[src/rtl/shreg_fsm_pkg.sv]
// Shared definitions for the shreg_fsm serialiser: FSM state encoding and a
// constant-foldable ceiling-log2 used to size the bit counter.
package shreg_fsm_pkg;

  typedef enum logic {
    ST_IDLE  = 1'b0,
    ST_SHIFT = 1'b1
  } state_e;

  // Never returns less than 1 so a counter built from it always has a bit.
  function automatic int clog2(input int n);
    int r;
    int v;
    r = 0;
    v = n - 1;
    while (v > 0) begin
      r = r + 1;
      v = v >> 1;
    end
    return (r < 1) ? 1 : r;
  endfunction

endpackage

[src/rtl/shreg_fsm_core.sv]
// WIDTH-bit register with parallel load, one-bit shift and serial-out select.
// Load has priority over shift; the controller never asserts both at once.
module shreg_core #(
  parameter int WIDTH     = 8,
  parameter int MSB_FIRST = 1
) (
  input  logic             clk_i,
  input  logic             rst_i,
  input  logic             load_i,
  input  logic             shift_i,
  input  logic             si_i,
  input  logic [WIDTH-1:0] d_i,
  output logic [WIDTH-1:0] q_o,
  output logic             so_o
);

  logic [WIDTH-1:0] q_q;
  logic [WIDTH-1:0] q_d;

  always_comb begin
    q_d = q_q;
    if (load_i) begin
      q_d = d_i;
    end else if (shift_i) begin
      if (MSB_FIRST != 0) begin
        q_d = {q_q[WIDTH-2:0], si_i};
      end else begin
        q_d = {si_i, q_q[WIDTH-1:1]};
      end
    end
  end

  // Falling-edge update matches the library flip-flop cell.
  always_ff @(negedge clk_i) begin
    if (rst_i) begin
      q_q <= '0;
    end else begin
      q_q <= q_d;
    end
  end

  assign q_o  = q_q;
  assign so_o = (MSB_FIRST != 0) ? q_q[WIDTH-1] : q_q[0];

endmodule

[src/rtl/shreg_fsm.sv]
// Serial/parallel shift register with bit counter and IDLE/SHIFT control FSM.
// Pulses DONE for one cycle after exactly WIDTH shifts; HOLD stalls shifting.
module shreg_fsm
  import shreg_fsm_pkg::*;
#(
  parameter int WIDTH     = 8,
  parameter int MSB_FIRST = 1
) (
  input  logic             CLK,
  input  logic             RST,
  input  logic             LOAD,
  input  logic [WIDTH-1:0] D,
  input  logic             START,
  input  logic             HOLD,
  input  logic             SI,
  output logic             SO,
  output logic [WIDTH-1:0] Q,
  output logic             BUSY,
  output logic             DONE
);

  localparam int                 CNT_W    = clog2(WIDTH);
  localparam logic [CNT_W-1:0]   CNT_LAST = CNT_W'(WIDTH - 1);

  state_e           state_q, state_d;
  logic [CNT_W-1:0] cnt_q, cnt_d;
  logic             done_q, done_d;
  logic             load_en;
  logic             shift_en;

  always_comb begin
    state_d  = state_q;
    cnt_d    = cnt_q;
    done_d   = 1'b0;
    load_en  = 1'b0;
    shift_en = 1'b0;
    case (state_q)
      ST_IDLE: begin
        load_en = LOAD;
        if (START) begin
          state_d = ST_SHIFT;
          cnt_d   = '0;
        end
      end
      ST_SHIFT: begin
        if (!HOLD) begin
          shift_en = 1'b1;
          cnt_d    = cnt_q + CNT_W'(1);
          if (cnt_q == CNT_LAST) begin
            state_d = ST_IDLE;
            done_d  = 1'b1;
          end
        end
      end
      default: state_d = ST_IDLE;
    endcase
  end

  always_ff @(negedge CLK) begin
    if (RST) begin
      state_q <= ST_IDLE;
      cnt_q   <= '0;
      done_q  <= 1'b0;
    end else begin
      state_q <= state_d;
      cnt_q   <= cnt_d;
      done_q  <= done_d;
    end
  end

  shreg_core #(
    .WIDTH     (WIDTH),
    .MSB_FIRST (MSB_FIRST)
  ) u_core (
    .clk_i   (CLK),
    .rst_i   (RST),
    .load_i  (load_en),
    .shift_i (shift_en),
    .si_i    (SI),
    .d_i     (D),
    .q_o     (Q),
    .so_o    (SO)
  );

  assign BUSY = (state_q == ST_SHIFT);
  assign DONE = done_q;

endmodule

[config.mk]
export PLATFORM = asap7
export DESIGN_NAME = shreg_fsm
export DESIGN_NICKNAME = d
export VERILOG_FILES = /design/src/rtl/shreg_fsm_pkg.sv /design/src/rtl/shreg_fsm_core.sv /design/src/rtl/shreg_fsm.sv
export SDC_FILE = /design/constraint.sdc
export NUM_CORES = 1
export LEC_CHECK = 0
export BUFFER_PORTS_ARGS = -buffer_cell BUFx2_ASAP7_75t_R
export CAP_MARGIN = 20
export CORE_UTILIZATION = 47
export CORNER = BC
export CTS_BUF_LIST = BUFx4_ASAP7_75t_R BUFx8_ASAP7_75t_R
export CTS_CLUSTER_DIAMETER = 50
export DETAILED_ROUTE_END_ITERATION = 6
export GPL_TIMING_DRIVEN = 0
export PLACE_DENSITY = 0.86
export RECOVER_POWER = 50
export REMOVE_ABC_BUFFERS = 1
export SYNTH_ARGS = -nofsm -noshare
export SYNTH_HDL_FRONTEND = slang
export SYNTH_SLANG_ARGS = --single-unit
[constraint.sdc]
# times in ps, capacitances in fF
create_clock -name CLK -period 132 [get_ports CLK]
set_input_delay 19.8 -clock CLK [delete_from_list [all_inputs] [get_ports CLK]]
set_output_delay 19.8 -clock CLK [all_outputs]
set_load 0.5 [all_outputs]
==> impl_metrics.toml <==
[outcome]
status = "finished with violations"
violations = "setup timing"

[synth]
ys_types = 21
ys_ff_latch = 13
synthCells = 75
syn_area_um2 = 9.94
synth_area_per_cell_um2 = 0.133
yosys_warnings = 1
ys_seq_area_share_pct = 38.1

[global_routing]
grtUsagem3_pct = 11.2
grt_pass1_vias = 808
m2_usage_pct = 10.0
grt-ovfl-total = 0
busiest_layer = "M3"
grt_pass1_wl_um = 304
m4_usage_pct = 2.38
track_usage_pct = 5.58
grt_max_degree = 17

[sta]
skew_ps = 1.78
tns_ps = -755
tightest_slew_ps = 38.4
setup_violations = 23
rsz0062_at_grt = "true"
final-hold-violation-count = 0
fin_ws_ps = -63.8
slew_headroom_pct = 88.0
slew_violations = 0

[route]
drt-total-wl_um = 209
drtAntennaViolNets = 0
drc_errors = 0
viasPerCell = 5.65
wl_per_cell_um = 1.40
vias = 842
firstDrtPassIters = 2
drt-initial-drc-count = 13

[worst_hold_path]
hold_path_class = "reg -> reg"

[clocking]
tritoncts = "done"
cts_hold_buf = 0
clockBufferDepth = 2
cts_max_level = 1
clockRootBuffer = "BUFx4"
clk_pin_slew_ps = 12
clk_latency_ps = 39
cts_buffers = 3
cts_sinks = 13

[critical_path]
cpPeakStageDelay_ps = 47
cp_max_fo = 4
endpoint_kind = "output pin"
crit_type = "reg -> out"
crit_chain = "INVx2 > BUFx3"
rrSetupSlack_ps = -19
slowest_stage = "DFFLQNx2"
crit_arrival_ps = 176
required_ps = 112
startpoint_type = "register"

[power_and_ir_drop]
p_leak_uw = 0.00963
ir_drop_mv = 7.94
p_per_area_nw_per_um2 = 26000

[floorplan]
core_region_area_um2 = 19.6
start_util_pct = 50.7
num_rows = 16
die-area_um2 = 43.5
die_w_um = 6.60
die_h_um = 6.60
io_pins = 25

[place]
numPortBuffers = 24
placedCellCount = 126
hpwl_um = 128
place_congestion = 0.460

[finish]
drive_above_1_share_pct = 52.1
antennaDiodeCount = 0
area_delta_synth_final_pct = 47.6
finalNetCount = 132
utilization_pct = 74.9
instances_no_fill = 149

[run]
maxCapViolCount = 0
==> cells in the final DEF, fill, tap and decap left out, drive strengths merged <==
master and n:
NAND2 1, OA211 3, NOR2 3, AND3 1, DFFLQN 13, AO221 1
OR5 1, OR3 8, NAND3 1, XOR2 1, BUF 46, AND2 3
OA21 3, AOI22 7, AOI21 8, INV 15, AO21 2
==> where the power goes <==
part           internal [µW]  switching [µW]  leakage [µW]
clock network           72.1            49.7      0.000304
registers                157            5.48       0.00215
logic                   55.5            41.7       0.00717
==> registers in the layout (all words and copies together), names as in the netlist <==
register / count
BUSY: 1
DONE: 1
cnt_q: 3
u_core.q_o: 8
==> final timing paths <==
| kind | start | endpoint | cells after the start |
|---|---|---|---|
| max | BUSY | BUSY | 2 |
| min | cnt_q[2] | cnt_q[2] | 2 |
| max reg2reg | BUSY | BUSY | 4 |
| min reg2reg | cnt_q[2] | cnt_q[2] | 2 |
==> what timing repair did <==
action / 4_1_cts / 5_1_grt
gates resized for setup: 17 / 4
setup buffers: 11 / 7
pin swaps: 1 / 20
gates cloned: 0 / 1
endpoints found under the setup margin: 22 / 22
==> worst max-delay path: cells and delay by family (launching register included) <==
kind | cells | cell delay, ps
DFF | 1 | 47
buffers and inverters | 2 | 24
==> through the flow <==
step | cell area [µm²] | hold slack, ps | setup WS (ps) | total power [µW]
2_1_floorplan | 9.24 | 46.3 | -34.0 | 208
3_3_place_gp | 11.9 | 48.1 | -62.1 | 233
3_5_place_dp | 11.9 | 49.4 | -62.2 | 233
4_1_cts | 13.7 | 49.0 | -62.8 | 369
5_1_grt | 14.7 | 57.3 | -65.6 | 392
6_report | 14.7 | 55.3 | -63.8 | 382
==> layout make-up <==
type	instances	area, µm²
clock buffer	4	0.408
multi-input combinational	43	5.10
sequential	13	3.81
tap	32	0.933
fill	101	4.91
timing repair buffer	42	3.75
inverter	15	0.685
==> routing by layer <==
metal | vias to the layer above | wire length, µm | part of all wire, %
M4 | 18 | 22 | 11
M2 | 425 | 66 | 32
M7 | - | 0 | 0
M5 | 0 | 12 | 5.7
M1 | 337 | - | -
M3 | 62 | 108 | 52
M6 | 0 | 0 | 0
==> Yosys cell counts <==
cell type  count  area share (%)
BUFx12f        1             2.6
XOR2x2         1             1.6
NAND2x1        1            0.88
AOI21x1        8             9.4
OA211x2        3             3.5
NOR2x2         1             1.5
AO21x1         2             1.8
AND3x1         1            0.88
DFFLQNx1      13              38
OR3x1          8             7.0
BUFx6f         2             2.9
NAND3x1        1             1.6
OR5x1          1             1.2
AO221x1        1             1.5
AND2x2         1            0.88
INVx1         15             6.6
BUFx2          2             1.5
NOR2x1         2             1.8
AND2x4         1             1.5
OA21x2         3             3.1
AOI22x1        7              10
==> kinds of logic (layout without fill, tap and decap cells) <==
family	Yosys count	count (layout)	share of synthesized area [%]
simple gates	17	18	17.2
buf+inv	20	61	13.6
compound gates	24	24	29.5
flops	13	13	38.1
xor+xnor	1	1	1.61
Power figures use the tool's default switching activity.
